===== src/rtl/paint_pkg.sv =====
// rtl/paint_pkg.sv - canvas geometry, widths and controller state encoding
package paint_pkg;
    localparam int CANVAS_W    = 160;
    localparam int CANVAS_H    = 120;
    localparam int CANVAS_SIZE = CANVAS_W * CANVAS_H;
    localparam int ADDR_W      = 15;
    localparam int COLOUR_W    = 12;
    // internal arithmetic width, wide enough that y-1 / x-1 wrap far off-canvas
    localparam int CALC_W      = 16;

    typedef enum logic [1:0] {
        ST_IDLE    = 2'd0,
        ST_CONVERT = 2'd1,
        ST_STAMP   = 2'd2,
        ST_CLEAR   = 2'd3
    } state_e;
endpackage


===== src/rtl/canvas_write_ctrl_if.sv =====
// rtl/canvas_write_ctrl_if.sv - framebuffer write bus with ready backpressure
interface canvas_write_ctrl_if import paint_pkg::*; #(
    parameter int COLOUR_W = 12
);
    logic                fb_we;
    logic [ADDR_W-1:0]   fb_addr;
    logic [COLOUR_W-1:0] fb_data;
    logic                fb_ready;

    modport master (output fb_we, output fb_addr, output fb_data, input fb_ready);
    modport slave  (input fb_we, input fb_addr, input fb_data, output fb_ready);
endinterface


===== src/rtl/addr_to_xy.sv =====
// rtl/addr_to_xy.sv - iterative linear address to (x,y) divider, one row per cycle
module addr_to_xy import paint_pkg::*; #(
    parameter int WIDTH = 160
) (
    input  logic              clk,
    input  logic              reset,
    input  logic              start,
    input  logic [CALC_W-1:0] addr,
    output logic              done,
    output logic [CALC_W-1:0] x,
    output logic [CALC_W-1:0] y
);
    localparam logic [CALC_W-1:0] W_C = CALC_W'(WIDTH);

    logic              running;
    logic [CALC_W-1:0] rem;

    always_ff @(posedge clk or negedge reset) begin
        if (!reset) begin
            running <= 1'b0;
            rem     <= '0;
            y       <= '0;
        end else if (start) begin
            running <= 1'b1;
            rem     <= addr;
            y       <= '0;
        end else if (running) begin
            if (rem >= W_C) begin
                rem <= rem - W_C;
                y   <= y + CALC_W'(1);
            end else begin
                running <= 1'b0;
            end
        end
    end

    // done is combinational so the caller leaves CONVERT on the same edge the remainder settles
    assign done = running && (rem < W_C);
    assign x    = rem;
endmodule


===== src/rtl/canvas_write_ctrl.sv =====
// rtl/canvas_write_ctrl.sv - paint stamp and full-canvas clear write sequencer
module canvas_write_ctrl import paint_pkg::*; #(
    parameter int WIDTH    = 160,
    parameter int HEIGHT   = 120,
    parameter int COLOUR_W = 12
) (
    input  logic                 clk,
    input  logic                 reset,
    input  logic                 paint_req,
    input  logic [ADDR_W-1:0]    paint_pixel,
    input  logic [COLOUR_W-1:0]  paint_colour,
    input  logic                 brush_big,
    input  logic                 clear_req,
    input  logic [COLOUR_W-1:0]  clear_colour,
    canvas_write_ctrl_if.master  fb,
    output logic                 busy,
    output logic                 clear_done
);
    localparam logic [1:0] S_IDLE    = ST_IDLE;
    localparam logic [1:0] S_CONVERT = ST_CONVERT;
    localparam logic [1:0] S_STAMP   = ST_STAMP;
    localparam logic [1:0] S_CLEAR   = ST_CLEAR;

    localparam logic [CALC_W-1:0] W_C    = CALC_W'(WIDTH);
    localparam logic [CALC_W-1:0] H_C    = CALC_W'(HEIGHT);
    localparam logic [CALC_W-1:0] SIZE_C = CALC_W'(WIDTH * HEIGHT);

    logic [1:0]          state;
    logic [CALC_W-1:0]   lat_pixel;
    logic [COLOUR_W-1:0] lat_colour;
    logic                lat_big;
    logic                match_valid;
    logic [CALC_W-1:0]   x_r;
    logic [CALC_W-1:0]   y_r;
    logic [1:0]          dy_i;
    logic [1:0]          dx_i;
    logic [CALC_W-1:0]   clr_addr;
    logic [COLOUR_W-1:0] clr_colour_r;
    logic                clr_pend;
    logic [COLOUR_W-1:0] pend_colour;

    logic [CALC_W-1:0]   pix_ext;
    logic                paint_ok;
    logic                div_start;
    logic                div_done;
    logic [CALC_W-1:0]   div_x;
    logic [CALC_W-1:0]   div_y;
    logic [CALC_W-1:0]   xx;
    logic [CALC_W-1:0]   yy;
    logic [CALC_W-1:0]   stamp_addr;
    logic                on_canvas;
    logic                stamp_last;
    logic                stamp_adv;

    assign pix_ext  = {{(CALC_W-ADDR_W){1'b0}}, paint_pixel};
    assign paint_ok = paint_req && (pix_ext < SIZE_C) &&
                      !(match_valid && pix_ext == lat_pixel &&
                        paint_colour == lat_colour && brush_big == lat_big);
    assign div_start = (state == S_IDLE) && !clear_req && !clr_pend && paint_ok;

    addr_to_xy #(.WIDTH(WIDTH)) u_addr_to_xy (
        .clk   (clk),
        .reset (reset),
        .start (div_start),
        .addr  (pix_ext),
        .done  (div_done),
        .x     (div_x),
        .y     (div_y)
    );

    // offsets are stored biased by +1; x-1 / y-1 at the edge wraps to a huge unsigned value
    assign xx         = x_r + CALC_W'(dx_i) - CALC_W'(1);
    assign yy         = y_r + CALC_W'(dy_i) - CALC_W'(1);
    assign on_canvas  = (xx < W_C) && (yy < H_C);
    assign stamp_addr = yy * W_C + xx;
    assign stamp_last = !lat_big || (dy_i == 2'd2 && dx_i == 2'd2);
    assign stamp_adv  = !on_canvas || fb.fb_ready;

    assign busy = (state != S_IDLE);

    always_comb begin
        fb.fb_we   = 1'b0;
        fb.fb_addr = '0;
        fb.fb_data = '0;
        case (state)
            S_STAMP: begin
                fb.fb_we   = on_canvas;
                fb.fb_addr = on_canvas ? stamp_addr[ADDR_W-1:0] : '0;
                fb.fb_data = lat_colour;
            end
            S_CLEAR: begin
                fb.fb_we   = 1'b1;
                fb.fb_addr = clr_addr[ADDR_W-1:0];
                fb.fb_data = clr_colour_r;
            end
            default: ;
        endcase
    end

    always_ff @(posedge clk or negedge reset) begin
        if (!reset) begin
            state        <= S_IDLE;
            lat_pixel    <= '0;
            lat_colour   <= '0;
            lat_big      <= 1'b0;
            match_valid  <= 1'b0;
            x_r          <= '0;
            y_r          <= '0;
            dy_i         <= 2'd0;
            dx_i         <= 2'd0;
            clr_addr     <= '0;
            clr_colour_r <= '0;
            clr_pend     <= 1'b0;
            pend_colour  <= '0;
            clear_done   <= 1'b0;
        end else begin
            clear_done <= 1'b0;
            if (!paint_req) match_valid <= 1'b0;
            // a clear arriving mid-paint waits; the first requester's colour is kept
            if ((state == S_CONVERT || state == S_STAMP) && clear_req && !clr_pend) begin
                clr_pend    <= 1'b1;
                pend_colour <= clear_colour;
            end
            case (state)
                S_IDLE: begin
                    if (clear_req || clr_pend) begin
                        state        <= S_CLEAR;
                        clr_colour_r <= clear_req ? clear_colour : pend_colour;
                        clr_pend     <= 1'b0;
                        clr_addr     <= '0;
                    end else if (paint_ok) begin
                        lat_pixel  <= pix_ext;
                        lat_colour <= paint_colour;
                        lat_big    <= brush_big;
                        state      <= S_CONVERT;
                    end
                end
                S_CONVERT: begin
                    if (div_done) begin
                        x_r   <= div_x;
                        y_r   <= div_y;
                        dy_i  <= lat_big ? 2'd0 : 2'd1;
                        dx_i  <= lat_big ? 2'd0 : 2'd1;
                        state <= S_STAMP;
                    end
                end
                S_STAMP: begin
                    if (stamp_adv) begin
                        if (stamp_last) begin
                            state       <= S_IDLE;
                            match_valid <= 1'b1;
                        end else if (dx_i == 2'd2) begin
                            dx_i <= 2'd0;
                            dy_i <= dy_i + 2'd1;
                        end else begin
                            dx_i <= dx_i + 2'd1;
                        end
                    end
                end
                S_CLEAR: begin
                    if (fb.fb_ready) begin
                        if (clr_addr == SIZE_C - CALC_W'(1)) begin
                            state       <= S_IDLE;
                            clr_addr    <= '0;
                            clear_done  <= 1'b1;
                            match_valid <= 1'b0;
                        end else begin
                            clr_addr <= clr_addr + CALC_W'(1);
                        end
                    end
                end
                default: state <= S_IDLE;
            endcase
        end
    end
endmodule


===== src/flat_wrapper.sv =====
// flat-port wrapper written by rule: the top's interface ports become plain ports
module canvas_write_ctrl_flat import paint_pkg::*;
#(
    parameter int WIDTH    = 160,
    parameter int HEIGHT   = 120,
    parameter int COLOUR_W = 12
)
  (clk, reset, paint_req, paint_pixel, paint_colour, brush_big, clear_req, clear_colour, busy, clear_done, fb_fb_we, fb_fb_addr, fb_fb_data, fb_fb_ready);
  canvas_write_ctrl_if #(.COLOUR_W(COLOUR_W)) fb_i ();
  input  logic clk;
  input  logic reset;
  input  logic paint_req;
  input  logic [ADDR_W-1:0] paint_pixel;
  input  logic [COLOUR_W-1:0] paint_colour;
  input  logic brush_big;
  input  logic clear_req;
  input  logic [COLOUR_W-1:0] clear_colour;
  output logic busy;
  output logic clear_done;
  output wire logic [$bits(fb_i.fb_we)-1:0] fb_fb_we;
  output wire logic [$bits(fb_i.fb_addr)-1:0] fb_fb_addr;
  output wire logic [$bits(fb_i.fb_data)-1:0] fb_fb_data;
  input wire logic [$bits(fb_i.fb_ready)-1:0] fb_fb_ready;
  assign fb_fb_we = fb_i.fb_we;
  assign fb_fb_addr = fb_i.fb_addr;
  assign fb_fb_data = fb_i.fb_data;
  assign fb_i.fb_ready = fb_fb_ready;
  canvas_write_ctrl #(.WIDTH(WIDTH), .HEIGHT(HEIGHT), .COLOUR_W(COLOUR_W)) u_core (.clk(clk), .reset(reset), .paint_req(paint_req), .paint_pixel(paint_pixel), .paint_colour(paint_colour), .brush_big(brush_big), .clear_req(clear_req), .clear_colour(clear_colour), .fb(fb_i), .busy(busy), .clear_done(clear_done));
endmodule

===== config.mk =====
export PLATFORM = asap7
export DESIGN_NAME = canvas_write_ctrl_flat
export DESIGN_NICKNAME = d
export VERILOG_FILES = /design/src/rtl/paint_pkg.sv /design/src/rtl/canvas_write_ctrl_if.sv /design/src/rtl/addr_to_xy.sv /design/src/rtl/canvas_write_ctrl.sv /design/src/flat_wrapper.sv
export SDC_FILE = /design/constraint.sdc
export NUM_CORES = 1
export LEC_CHECK = 0
export CAP_MARGIN = 30
export CORE_ASPECT_RATIO = 1.4
export CORE_MARGIN = 1
export CORE_UTILIZATION = 45
export CORNER = WC
export CTS_CLUSTER_DIAMETER = 20
export DETAILED_ROUTE_END_ITERATION = 7
export DONT_BUFFER_PORTS = 1
export PLACE_DENSITY = 0.66
export SKIP_CTS_REPAIR_TIMING = 1
export SLEW_MARGIN = 30
export SYNTH_ARGS = -nofsm -noshare
export SYNTH_HDL_FRONTEND = slang
export SYNTH_HIERARCHICAL = 1
export SYNTH_MINIMUM_KEEP_SIZE = 0
export SYNTH_SLANG_ARGS = --single-unit

===== constraint.sdc =====
# times in ps, capacitances in fF
create_clock -name clk -period 1017 [get_ports clk]
set_clock_uncertainty 10 [all_clocks]
set_input_delay 50.85 -clock clk [delete_from_list [all_inputs] [get_ports clk]]
set_output_delay 50.85 -clock clk [all_outputs]
set_load 1 [all_outputs]

# After elaboration in Yosys (flattened, before gate mapping)
# Cells that the tools add are included.
# word_totals
ff_bits	142
in_bits	45
output_inout_bits	30
elab_cells	136
# op_classes
addsub	10
multipliers	1
order_cmp	5
eq_ne	18
muxes	48
n_bitwise	1
reduce_logical	36
# op_table
cell	count
$mux W16	9
$add A16 B1 Y16 const B	2
$add A16 B2 Y16	2
$lt A16 B8 Y1 const B	2
$pmux W16 S2	1
$sub A16 B1 Y16 const B	2
$pmux W15 S2	1
$mux W2	14
$pmux W12 S2	1
$eq A16 B15 Y1 const B	1
$ge A16 B8 Y1 const B	1
$lt A16 B7 Y1 const B	1
$mul A16 B3 Y10 const B	1
$sub A16 B8 Y16 const B	1
$add A15 B15 Y15	1
$eq A15 B15 Y1	1
$lt A15 B15 Y1 const B	1
$mux W1	15
$mux W15	1
$logic_and A1 B1 Y1	13
$eq A12 B12 Y1	1
$mux W12	1
$ne A2 B1 Y1 const B	5
$reduce_bool A2 Y1	5
other kinds (18)	36

# Longest topological paths before layout
# Gate-level depths: netlist of the first run.
# logic_depth
word_depth	9
depth_mapped	19

# Cells and area by module
# Netlist of the first run, hierarchy kept.
# modules_own_cells
mod	instances	cells_each	area_each_um2	seq_area_each_um2
canvas_write_ctrl	1	966	129.835	41.320
addr_to_xy	1	197	27.046	12.510

# Least setup slack after synthesis of the first run
# Ideal clock, no wire load.
# synth_path
path_type	reg-to-output
startpoint	register u_core.dy_i[1]
endpoint	output port fb_fb_addr[12]
arrival_ps	1075.1
required_ps	956.2
setup_slack_ps	-119.0
path_stages_with_launch	20
path_buffers	2
cell_sequence	DFFASRHQNx1 > BUFx2 > XNOR2x2 > AND2x2 > FAx1 > XNOR2x2 > XNOR2x2 > XNOR2x2 > OR3x1 > FAx1 > FAx1 > INVx1 > FAx1 > NAND2x1 > AND2x2 > OA21x2 > OR3x1 > XOR2x2 > AO32x1 > BUFx2
# synth_via
elab_chain_len	6
elab_cells_between_ends	8
cone_classes	add/sub: 3; mul: 1; order compare: 1; mux: 2; reduce/logical: 1
# synth_lines
item	line	source
start, declared	canvas_write_ctrl.sv:35	logic [1:0] dy_i;
start signal, assigned	canvas_write_ctrl.sv:142	dy_i <= lat_big ? 2'd0 : 2'd1;
start signal, assigned	canvas_write_ctrl.sv:154	dy_i <= dy_i + 2'd1;
$add A16 B2 Y16 *	canvas_write_ctrl.sv:73	assign yy = y_r + CALC_W'(dy_i) - CALC_W'(1);
$sub A16 B1 Y16 *	canvas_write_ctrl.sv:73	
$mul A16 B3 Y10 / $lt A16 B7 Y1 (equally long branches)	canvas_write_ctrl.sv:75, canvas_write_ctrl.sv:74	
$add A15 B15 Y15 / $logic_and A1 B1 Y1 (equally long branches)	canvas_write_ctrl.sv:75, canvas_write_ctrl.sv:74	
$mux W15 *	canvas_write_ctrl.sv:88	fb.fb_addr = on_canvas ? stamp_addr[ADDR_W-1:0] : '0;
$pmux W15 S2 *	canvas_write_ctrl.sv:85	case (state)
end, declared	flat_wrapper.sv:21	output wire logic [$bits(fb_i.fb_addr)-1:0] fb_fb_addr;
# Every way passes the cells marked *; elsewhere a longest branch is shown, timed or not.

# Worst setup path after layout of the first run
# layout_path
startpoint	register u_core.y_r[1]
endpoint	output port fb_fb_addr[14]
# layout_via
elab_chain_len	6
elab_cells_between_ends	8
cone_classes	add/sub: 3; mul: 1; order compare: 1; mux: 2; reduce/logical: 1
# layout_lines
item	line	source
start, declared	canvas_write_ctrl.sv:34	logic [CALC_W-1:0] y_r;
start signal, assigned	canvas_write_ctrl.sv:141	y_r <= div_y;
$add A16 B2 Y16 *	canvas_write_ctrl.sv:73	
$sub A16 B1 Y16 *	canvas_write_ctrl.sv:73	
$mul A16 B3 Y10 / $lt A16 B7 Y1 (equally long branches)	canvas_write_ctrl.sv:75, canvas_write_ctrl.sv:74	
$add A15 B15 Y15 / $logic_and A1 B1 Y1 (equally long branches)	canvas_write_ctrl.sv:75, canvas_write_ctrl.sv:74	
$mux W15 *	canvas_write_ctrl.sv:88	
$pmux W15 S2 *	canvas_write_ctrl.sv:85	
# Marked as above.

==> impl_metrics.toml, run 1 <==
[status]
outcome = "complete, but fails checks"
failed_checks = "hold timing, slew limit, setup timing"

[global_route]
grt_pass1_vias = 9606
grt_first_pass_wirelength_um = 4925
grt_max_degree = 143
grtUsageTotal_pct = 8.771
grt_overflow_total = 0

[logic_synthesis]
yosysUniqueCellTypes = 46
synthArstFlopShare_pct = 100.0
synth.cells.most_frequent = "142 x DFFASRHQNx1, 121 x AO21x1, 105 x INVx1, 98 x NOR2x1, 78 x XNOR2x2"
synthCells = 1163
synth_top_area_share_pct = 34.31
yosysWarnings = 34
yosys.area.top_type = "DFFASRHQNx1"
syn_area_sq_um = 156.9
ys.flop_type = "DFFASRHQNx1"
postSynthAreaPerCell_sq_um = 0.1349
yosys-top-cells-area = "DFFASRHQNx1 34%, XNOR2x2 8.0%, AO21x1 6.7%"
ys_ff_latch = 142
yosys.cell_count.top_type = "DFFASRHQNx1"
ys_seq_area_share_pct = 34.31

[cts]
cts-root-buf = "BUFx8"
clk_path_buf_depth = 2
cts_tree = "done"
htree_num_levels = 4
clkLatencyLatePin_ps = 125
numCtsBuffers = 17
clk_pin_slew_ps = 22
cts_sinks = 142

[sta]
finalMaxSlewViolations = 41
tightest_slew_ps = 339.8
finalSetupTns_ps = -245.7
rsz0062_at_grt = "yes"
setup_ws_ps = -88.96
fin_crit_sh_pct = 108.7
setup_viol = 4
max_freq_ghz = 0.9042
hold_slack_ps = -17.84
relSlewSlack_pct = -6.200
period_minus_slack_ps = 1106
hold_violations = 7

[detailed_routing]
vias = 11580
drc = 0
dr.pass1.iters = 4
viasPerCell = 7.156
drtIter0Drc = 281
routedWlPerCell_um = 2.093
antenna_left = 0
routed_wl_um = 3386

[floorplanning]
boundaryPins = 75
die_h_um = 24.09
core_area_sq_um = 343.7
initial_core_util_pct = 45.65
dieWidth_um = 17.78
rows = 81
dieArea_sq_um = 428.4

[cells_and_area]
area_delta_synth_final_pct = 17.93
fin_nets = 1496
finish.utilization_pct = 53.83
n_fill_cell = 1730
final_layout_size_suffix_gt1_share_pct = 35.10
n_antenna_cell = 0

[setup_path]
required_ps = 956
cp_slowest_cell = "DFFASRHQNx1"
cp_cell_sequence = "XNOR2x2 -> AND2x4 -> FAx1 -> XNOR2x2 -> XNOR2x2 -> XNOR2x2 -> OR3x1 -> FAx1 -> FAx1 -> INVx1 -> FAx1 -> XNOR2x2 -> XNOR2x2 -> XNOR2x2 -> XOR2x2 -> AND2x2 -> AO221x1 -> AO31x2"
crit_family = "XOR/XNOR gates"
cp_common_cell = "XNOR2x2"
crit_path_max_incr_delay_ps = 90
cp-end-kind = "output pin"
worstPathMaxFanout = 4
regToRegSetupSlack_ps = 56
critPathKind = "register to output pin"
critPathBufInv = 1
critPathLaunchType = "register"
cp.arrival_ps = 1045

[power]
ir_drop_uv = 8523
p_per_area_nw_per_um2 = 7616
leakage_uw = 1.909
power_uw = 1409

[place]
gp_congestion = 0.5761
dp_slack_ps = 1.671
port_buffers = 0
post-dp-hpwl_um = 2329

[worst_hold_path]
min_path_type = "input pin to async pin"

[flow_run]
drv_cap = 0
state kept, by name, indices dropped and copies added, names as in the netlist, 12 cells and up:
| signal | flops |
|---|---|
| u_core/clr_addr | 16 |
| u_core/pend_colour | 12 |
| u_core/y_r | 16 |
| u_core/u_addr_to_xy/y | 16 |
| u_core/x_r | 16 |
| u_core/lat_pixel | 15 |
| u_core/u_addr_to_xy/x | 16 |
| u_core/lat_colour | 12 |
| u_core/clr_colour_r | 12 |
cells in the final DEF (no fill, tap or decap), types with 4 or more instances in the layout:
cell         instances
DFFASRHQNx1        142
OA211x2             41
FAx1                 7
XNOR2x2             78
AOI22x1              4
NOR2x1              97
AOI211x1             7
OA21x2              24
BUFx3                4
AO31x2               4
OAI22x1             10
AND2x2              47
AO32x1              10
AND4x1              18
AND5x1              11
OA31x2              14
MAJx2                5
OR3x1               44
NOR3x1               5
XOR2x2              14
OR5x1               18
BUFx16f             18
AOI21x1             25
OR4x1               22
AND3x1              34
OAI21x1             25
AO21x1             121
BUFx2              202
TIEHIx1            142
OR2x2               26
INVx1              105
XNOR2x1              4
AO221x1              9
NAND3x1              5
NAND2x1             76
area by class of cell:
type,instances,area (sq um),area share [%]
tie,143,6.255,3.381
clock inverter,14,2.566,1.387
multi-input combinational,823,91.43,49.42
sequential,142,53.83,29.10
inverter,105,4.593,2.482
timing repair buffer,212,16.30,8.811
clock buffer,17,5.307,2.869
tap,162,4.724,2.553
power breakdown:
group / total, uW / switching, uW / internal (uW)
sequential: 223 / 48.9 / 174
combinational: 1020 / 433 / 588
clock: 164 / 67.9 / 96.0
total: 1410 / 550 / 858
tightest hold or removal path, delay by kind of cell:
kind                   cells  cell delay, ps
buffers and inverters      3             103
through the flow:
step,area (sq um),std cells
2_1_floorplan,163.2,1303
3_3_place_gp,162.9,1405
3_5_place_dp,162.9,1405
4_1_cts,170.8,1436
5_1_grt,185.0,1618
6_report,185.0,1618
kinds of logic (layout without fill, tap and decap cells):
| logic type | count (synthesis) | count (layout) | synth area share [%] |
|---|---|---|---|
| fa+ha+maj | 12 | 12 | 1.329 |
| xor+xnor | 96 | 96 | 9.851 |
| simple gates | 411 | 411 | 24.60 |
| buf+inv | 195 | 348 | 7.481 |
| compound gates | 304 | 304 | 22.34 |
| flops | 142 | 142 | 34.31 |
| other cells | 3 | 143 | 0.08364 |
worst paths after layout:
path / from / to / depth (start not counted)
worst min-delay path: reset / u_core/clr_colour_r[2]$_DFFE_PN0P_ / 3
min in group clk: clear_colour[0] / u_core/pend_colour[0]$_DFFE_PN0P_ / 4
worst min register to register: u_core/clr_colour_r[4]$_DFFE_PN0P_ / u_core/clr_colour_r[4]$_DFFE_PN0P_ / 1
max in group asynchronous: reset / u_core/clr_addr[6]$_DFFE_PN0P_ / 4
worst max-delay path: u_core/y_r[1]$_DFFE_PN0P_ / fb_fb_addr[14] / 18
worst max register to register: u_core/y_r[1]$_DFFE_PN0P_ / u_core/dy_i[1]$_DFFE_PN0P_ / 15
metal layers:
layer	wire length, um	vias to the layer above	GRT usage (%)
M3	1856	605	19.10
M7	0	-	0
M4	277	64	2.754
M1	-	4406	-
M5	59	0	2.285
M2	1193	6503	18.48
M6	0	0	0
Power figures use the tool's default switching activity.
==> inputs of run 2 (changes only) <==
--- a/config.mk
+++ b/config.mk
@@ -14,6 +14,7 @@
 export DETAILED_ROUTE_END_ITERATION = 7
 export DONT_BUFFER_PORTS = 1
 export PLACE_DENSITY = 0.66
+export SETUP_SLACK_MARGIN = 40.0
 export SKIP_CTS_REPAIR_TIMING = 1
 export SLEW_MARGIN = 30
 export SYNTH_ARGS = -nofsm -noshare
==> run 2 against run 1 <==
  * The run still ends with hold timing, slew limit, setup timing unresolved
  * Non-clock buffer count decreased by 26
  * Cell area decreased by 0.33%
  * Routed wire length decreased by 2.6%
  * Combinational power about the same
  * Critical path depth unchanged
  * Largest power group unchanged
  * Highest routed layer unchanged
==> impl_metrics.toml, run 2 (synthesis gave the netlist of run 1 again) <==
[sta]
max_freq_ghz = 0.8983
relSlewSlack_pct = -22.82
period_minus_slack_ps = 1113
hold_violations = 12
setup_viol = 5
fin_crit_sh_pct = 109.5
hold_slack_ps = -10.21
rsz0062_at_grt = "yes"
finalMaxSlewViolations = 103
finalSetupTns_ps = -275.9
setup_ws_ps = -96.15
tightest_slew_ps = 393.0

[power]
p_clk_share_pct = 12.3
p_int_uw = 859.2
p_per_area_nw_per_um2 = 7701
p_switching_uw = 558.8
switching_share_pct = 39.36
ir_drop_uv = 11490
power_uw = 1420
leakage_uw = 1.900
p_seq_share_pct = 15.7
combPwrFrac_pct = 72.0

[cts]
clkLatencyLatePin_ps = 118
numCtsBuffers = 17
cts-root-buf = "BUFx8"
clk_path_buf_depth = 2
htree_num_levels = 4
cts_sinks = 142
clk_pin_slew_ps = 24
cts_tree = "done"

[setup_path]
rr_startpoint = "u_core/y_r[1]$_DFFE_PN0P_"
startpoint = "u_core/y_r[1]$_DFFE_PN0P_"
cp_cell_sequence = "XNOR2x2 -> AND2x4 -> FAx1 -> XNOR2x2 -> XNOR2x2 -> XNOR2x2 -> OR3x1 -> FAx1 -> FAx1 -> INVx1 -> FAx1 -> XNOR2x2 -> XNOR2x2 -> XNOR2x2 -> XOR2x2 -> AND2x2 -> AO221x1 -> AO31x2"
critPathLaunchType = "register"
cp-end-kind = "output pin"
cp_slowest_cell = "DFFASRHQNx1"
required_ps = 956
worstPathMaxFanout = 4
cp.arrival_ps = 1052
crit_path_max_incr_delay_ps = 90
crit_family = "XOR/XNOR gates"
regToRegSetupSlack_ps = 53
critPathKind = "register to output pin"
cp_common_cell = "XNOR2x2"
critPathBufInv = 1

[floorplanning]
die_h_um = 24.09
initial_core_util_pct = 45.65
dieArea_sq_um = 428.4
boundaryPins = 75
dieWidth_um = 17.78
core_area_sq_um = 343.7
rows = 81

[cells_and_area]
final_cell_mix = "177 x BUFx2, 142 x DFFASRHQNx1, 142 x TIEHIx1"
n_fill_cell = 1746
final_layout_size_suffix_gt1_share_pct = 33.96
final_common_cell = "BUFx2"
finish.utilization_pct = 53.65
n_antenna_cell = 0
multiInputGateArea_sq_um = 91.37
seqCellArea_sq_um = 53.83
fin_nets = 1470
design_area_sq_um = 184.4
area_delta_synth_final_pct = 17.54

[global_route]
grt_first_pass_wirelength_um = 4883
grtUsageTotal_pct = 8.641
grt_overflow_total = 0
grt_pass1_vias = 9817
grt_max_degree = 143

[detailed_routing]
drc = 0
drtIter0Drc = 250
routed_wl_um = 3298
antenna_left = 0
vias = 11450
routedWlPerCell_um = 2.070
viasPerCell = 7.186
dr.pass1.iters = 4

[worst_hold_path]
min_path_type = "input pin to async pin"

[place]
placed_cell_area_sq_um = 163.1
port_buffers = 0
post-dp-hpwl_um = 2328
gp_congestion = 0.6093

[flow_run]
drv_cap = 0

[status]
failed_checks = "hold timing, slew limit, setup timing"
outcome = "complete, but fails checks"
-- run 2: cell count changes in the layout (fill, tap and decap cells not counted), moves of 2 or more --
cell        previous run  this run
INVx3                  3         0
BUFx2                202       177
BUFx3                  4         1
INVx8                  1         3
CKINVDCx10             0         4
-- run 2: area by class of cell --
type	count	share of cell area [%]
Inverter	105	2.491
Multi-Input combinational cell	823	49.55
Clock buffer	17	2.878
Timing Repair Buffer	186	7.852
Tie cell	143	3.392
Tap cell	162	2.562
Sequential cell	142	29.19
Clock inverter	15	2.080
-- run 2: final timing paths --
path,to,depth (start not counted)
max,fb_fb_addr[14],18
min,u_core/pend_colour[5]$_DFFE_PN0P_,3
max reg2reg,u_core/dy_i[1]$_DFFE_PN0P_,15
min reg2reg,u_core/clr_colour_r[3]$_DFFE_PN0P_,1
max in group asynchronous,u_core/u_addr_to_xy/y[14]$_DFFE_PN0P_,3
min in group clk,u_core/lat_colour[11]$_DFFE_PN0P_,4
-- run 2: worst register-to-register path, stage delays in order (launching register included) --
cell	delay (ps)
DFFASRHQNx1	96
BUFx2	54
NAND2x1	35
FAx1	41
BUFx2	52
OR4x1	74
AND2x2	48
OR5x1	84
AO21x1	38
AO221x1	52
OR3x1	56
OR5x1	97
BUFx2	47
OA31x2	56
OA211x2	72
OAI22x1	22
-- run 2: stage by stage --
step / instances / setup slack [ps]
after global routing: 1593 / -138.5
after CTS: 1439 / -128.0
after detailed placement: 1407 / -6.908
after global placement: 1407 / 15.66
after floorplan: 1303 / -105.7
final: 1593 / -96.15
-- run 2: power by group through the flow --
stage	Sequential (uW)	Combinational, uW	Clock [uW]
after floorplan	212	882	0
after global placement	223	948	0
after detailed placement	224	958	0
after CTS	222	960	176
after global routing	227	1070	180
final	223	1020	175
-- run 2: layer usage --
metal	wire length, um	vias to the layer above	global-route usage (%)
M1	-	4357	-
M6	0	0	0
M3	1811	564	19.24
M7	0	-	0
M2	1192	6467	17.99
M4	236	60	2.600
M5	58	0	2.034
==> inputs of run 3 (changes only) <==
--- a/config.mk
+++ b/config.mk
@@ -8,12 +8,12 @@
 export CAP_MARGIN = 30
 export CORE_ASPECT_RATIO = 1.4
 export CORE_MARGIN = 1
-export CORE_UTILIZATION = 45
+export CORE_UTILIZATION = 35
 export CORNER = WC
 export CTS_CLUSTER_DIAMETER = 20
 export DETAILED_ROUTE_END_ITERATION = 7
 export DONT_BUFFER_PORTS = 1
-export PLACE_DENSITY = 0.66
+export PLACE_DENSITY = 0.53
 export SETUP_SLACK_MARGIN = 40.0
 export SKIP_CTS_REPAIR_TIMING = 1
 export SLEW_MARGIN = 30
==> constraint.sdc (replaced) <==
# times in ps, capacitances in fF
create_clock -name clk -period 1060 [get_ports clk]
set_clock_uncertainty 10 [all_clocks]
set_input_delay 53 -clock clk [delete_from_list [all_inputs] [get_ports clk]]
set_output_delay 53 -clock clk [all_outputs]
set_load 1 [all_outputs]
==> run 3 against run 2 <==
  * The run ends with setup timing unresolved
  * Hold slack improved by 14 ps
  * Via count decreased by 0.73%
  * Utilization decreased by 12 points
  * Die area increased by 26%
  * First-iteration DRC count decreased by 7.2%
  * Final cell count increased by 1.6%
  * Count of clock-buffer cells in the layout increased by 1
  * Total power decreased by 4.1%
  * Critical path type unchanged
  * Highest routed layer unchanged
  * Register-to-register slack improved by 21 ps
==> impl_metrics.toml, run 3 (synthesis gave the netlist of run 1 again) <==
[status]
outcome = "complete, but fails checks"
failed_checks = "setup timing"

[sta]
hold_violations = 0
finalMaxSlewViolations = 0
tightest_slew_ps = 187.5
rsz0062_at_grt = "yes"
relSlewSlack_pct = 41.40
finalSetupTns_ps = -224.7
fin_crit_sh_pct = 108.1
max_freq_ghz = 0.8726
setup_viol = 4
hold_slack_ps = 4.132
setup_ws_ps = -85.97
period_minus_slack_ps = 1146

[power]
p_seq_share_pct = 15.8
ir_drop_uv = 4123
p_int_uw = 828.1
switching_share_pct = 39.07
p_switching_uw = 532.2
leakage_uw = 1.940
p_per_area_nw_per_um2 = 7346
p_clk_share_pct = 12.0
combPwrFrac_pct = 72.2

[cells_and_area]
fin_nets = 1473
final_common_cell = "BUFx2"
final_layout_size_suffix_gt1_share_pct = 34.10
n_antenna_cell = 0
final_cell_mix = "172 x BUFx2, 142 x DFFASRHQNx1, 142 x TIEHIx1"
design_area_sq_um = 185.4
area_delta_synth_final_pct = 18.21

[setup_path]
critPathLaunchType = "register"
critPathKind = "register to output pin"
worstPathMaxFanout = 4
cp.arrival_ps = 1083
required_ps = 997
cp-end-kind = "output pin"

[floorplanning]
die_h_um = 27.05
dieArea_sq_um = 538.1
dieWidth_um = 19.89
rows = 92
initial_core_util_pct = 35.44
boundaryPins = 75
core_area_sq_um = 442.6

[detailed_routing]
routed_wl_um = 3472
viasPerCell = 7.024
drc = 0
routedWlPerCell_um = 2.146
dr.pass1.iters = 4
antenna_left = 0
vias = 11370
drtIter0Drc = 232

[global_route]
grt_max_degree = 143
grt_pass1_vias = 9414
grt_first_pass_wirelength_um = 5010
grt_overflow_total = 0
grtUsageTotal_pct = 7.284

[cts]
htree_num_levels = 4
cts_tree = "done"
cts_sinks = 142
clk_pin_slew_ps = 21
clk_path_buf_depth = 2
numCtsBuffers = 17
cts-root-buf = "BUFx8"
clkLatencyLatePin_ps = 122

[place]
port_buffers = 0
post-dp-hpwl_um = 2445
gp_congestion = 0.5442
placed_cell_area_sq_um = 163.3

[worst_hold_path]
min_path_type = "input pin to register"

[flow_run]
drv_cap = 0
## run 3: cell types whose count changed in the layout (fill, tap and decap cells not counted), sizes merged
cell / before / now
INV: 111 / 113
CKINVDC: 9 / 6
BUF: 203 / 207
## run 3: layout make-up
cell class	count	area, sq um
clock buffers	18	5.482
clock inverters	14	2.887
fillers	2214	257.2
inverters	105	4.593
multi-input cells	823	91.37
flip-flops and latches	142	53.83
well taps	184	5.365
tie cells	143	6.255
repair buffers	189	15.66
## run 3: path summary, 6_finish.rpt
| kind | from | endpoint | slack (ps) | cells past startpoint |
|---|---|---|---|---|
| max in group asynchronous | reset | u_core/clr_addr[14]$_DFFE_PN0P_ | 961 | 4 |
| worst max register to register | u_core/dy_i[1]$_DFFE_PN0P_ | u_core/dy_i[1]$_DFFE_PN0P_ | 74 | 16 |
| min in group asynchronous | reset | u_core/x_r[6]$_DFFE_PN0P_ | 12 | 4 |
| worst max-delay path | u_core/dy_i[1]$_DFFE_PN0P_ | fb_fb_addr[14] | -86 | 18 |
| worst min register to register | u_core/clr_colour_r[1]$_DFFE_PN0P_ | u_core/clr_colour_r[1]$_DFFE_PN0P_ | 74 | 1 |
| worst min-delay path | fb_fb_ready | u_core/state[1]$_DFFE_PN0P_ | 4 | 4 |
## run 3: stage by stage
step,util [%],setup slack (ps),power [uW],std cells
3_3_place_gp,36.89,44.45,1130,1423
6_report,41.89,-85.97,1362,1618
2_1_floorplan,-,-64.87,1051,1303
3_5_place_dp,36.89,37.65,1135,1423
4_1_cts,38.78,-85.54,1300,1455
5_1_grt,41.89,-122.4,1419,1618
## run 3: worst max-delay path, stage by stage, from the launching register on
cell and delay, ps:
DFFASRHQNx1 91, XNOR2x2 64, AND2x4 30, FAx1 42, XNOR2x2 71, XNOR2x2 51, XNOR2x2 58, OR3x1 55
FAx1 58, FAx1 52, INVx1 38, FAx1 44, XNOR2x2 52, XNOR2x2 53, XNOR2x2 52, XOR2x2 48
AND2x2 33, AO221x1 45, AO31x2 33
## run 3: per-layer routing
metal | global-route usage (%) | share of wire (%) | vias to the layer above | wire, um
M1 | - | - | 4362 | -
M2 | 15.93 | 39 | 6527 | 1357
M3 | 15.41 | 54 | 428 | 1867
M4 | 2.486 | 6.0 | 48 | 207
M5 | 1.590 | 1.2 | 0 | 40
M6 | 0 | 0 | 0 | 0
M7 | 0 | 0 | - | 0
## run 3: power by group through the flow
stage / logic (uW) / clock network, uW / registers [uW]
after global routing: 1030 / 169 / 219
final: 984 / 164 / 215
after CTS: 919 / 166 / 215
after detailed placement: 918 / 0 / 217
after floorplan: 847 / 0 / 204
after global placement: 914 / 0 / 216
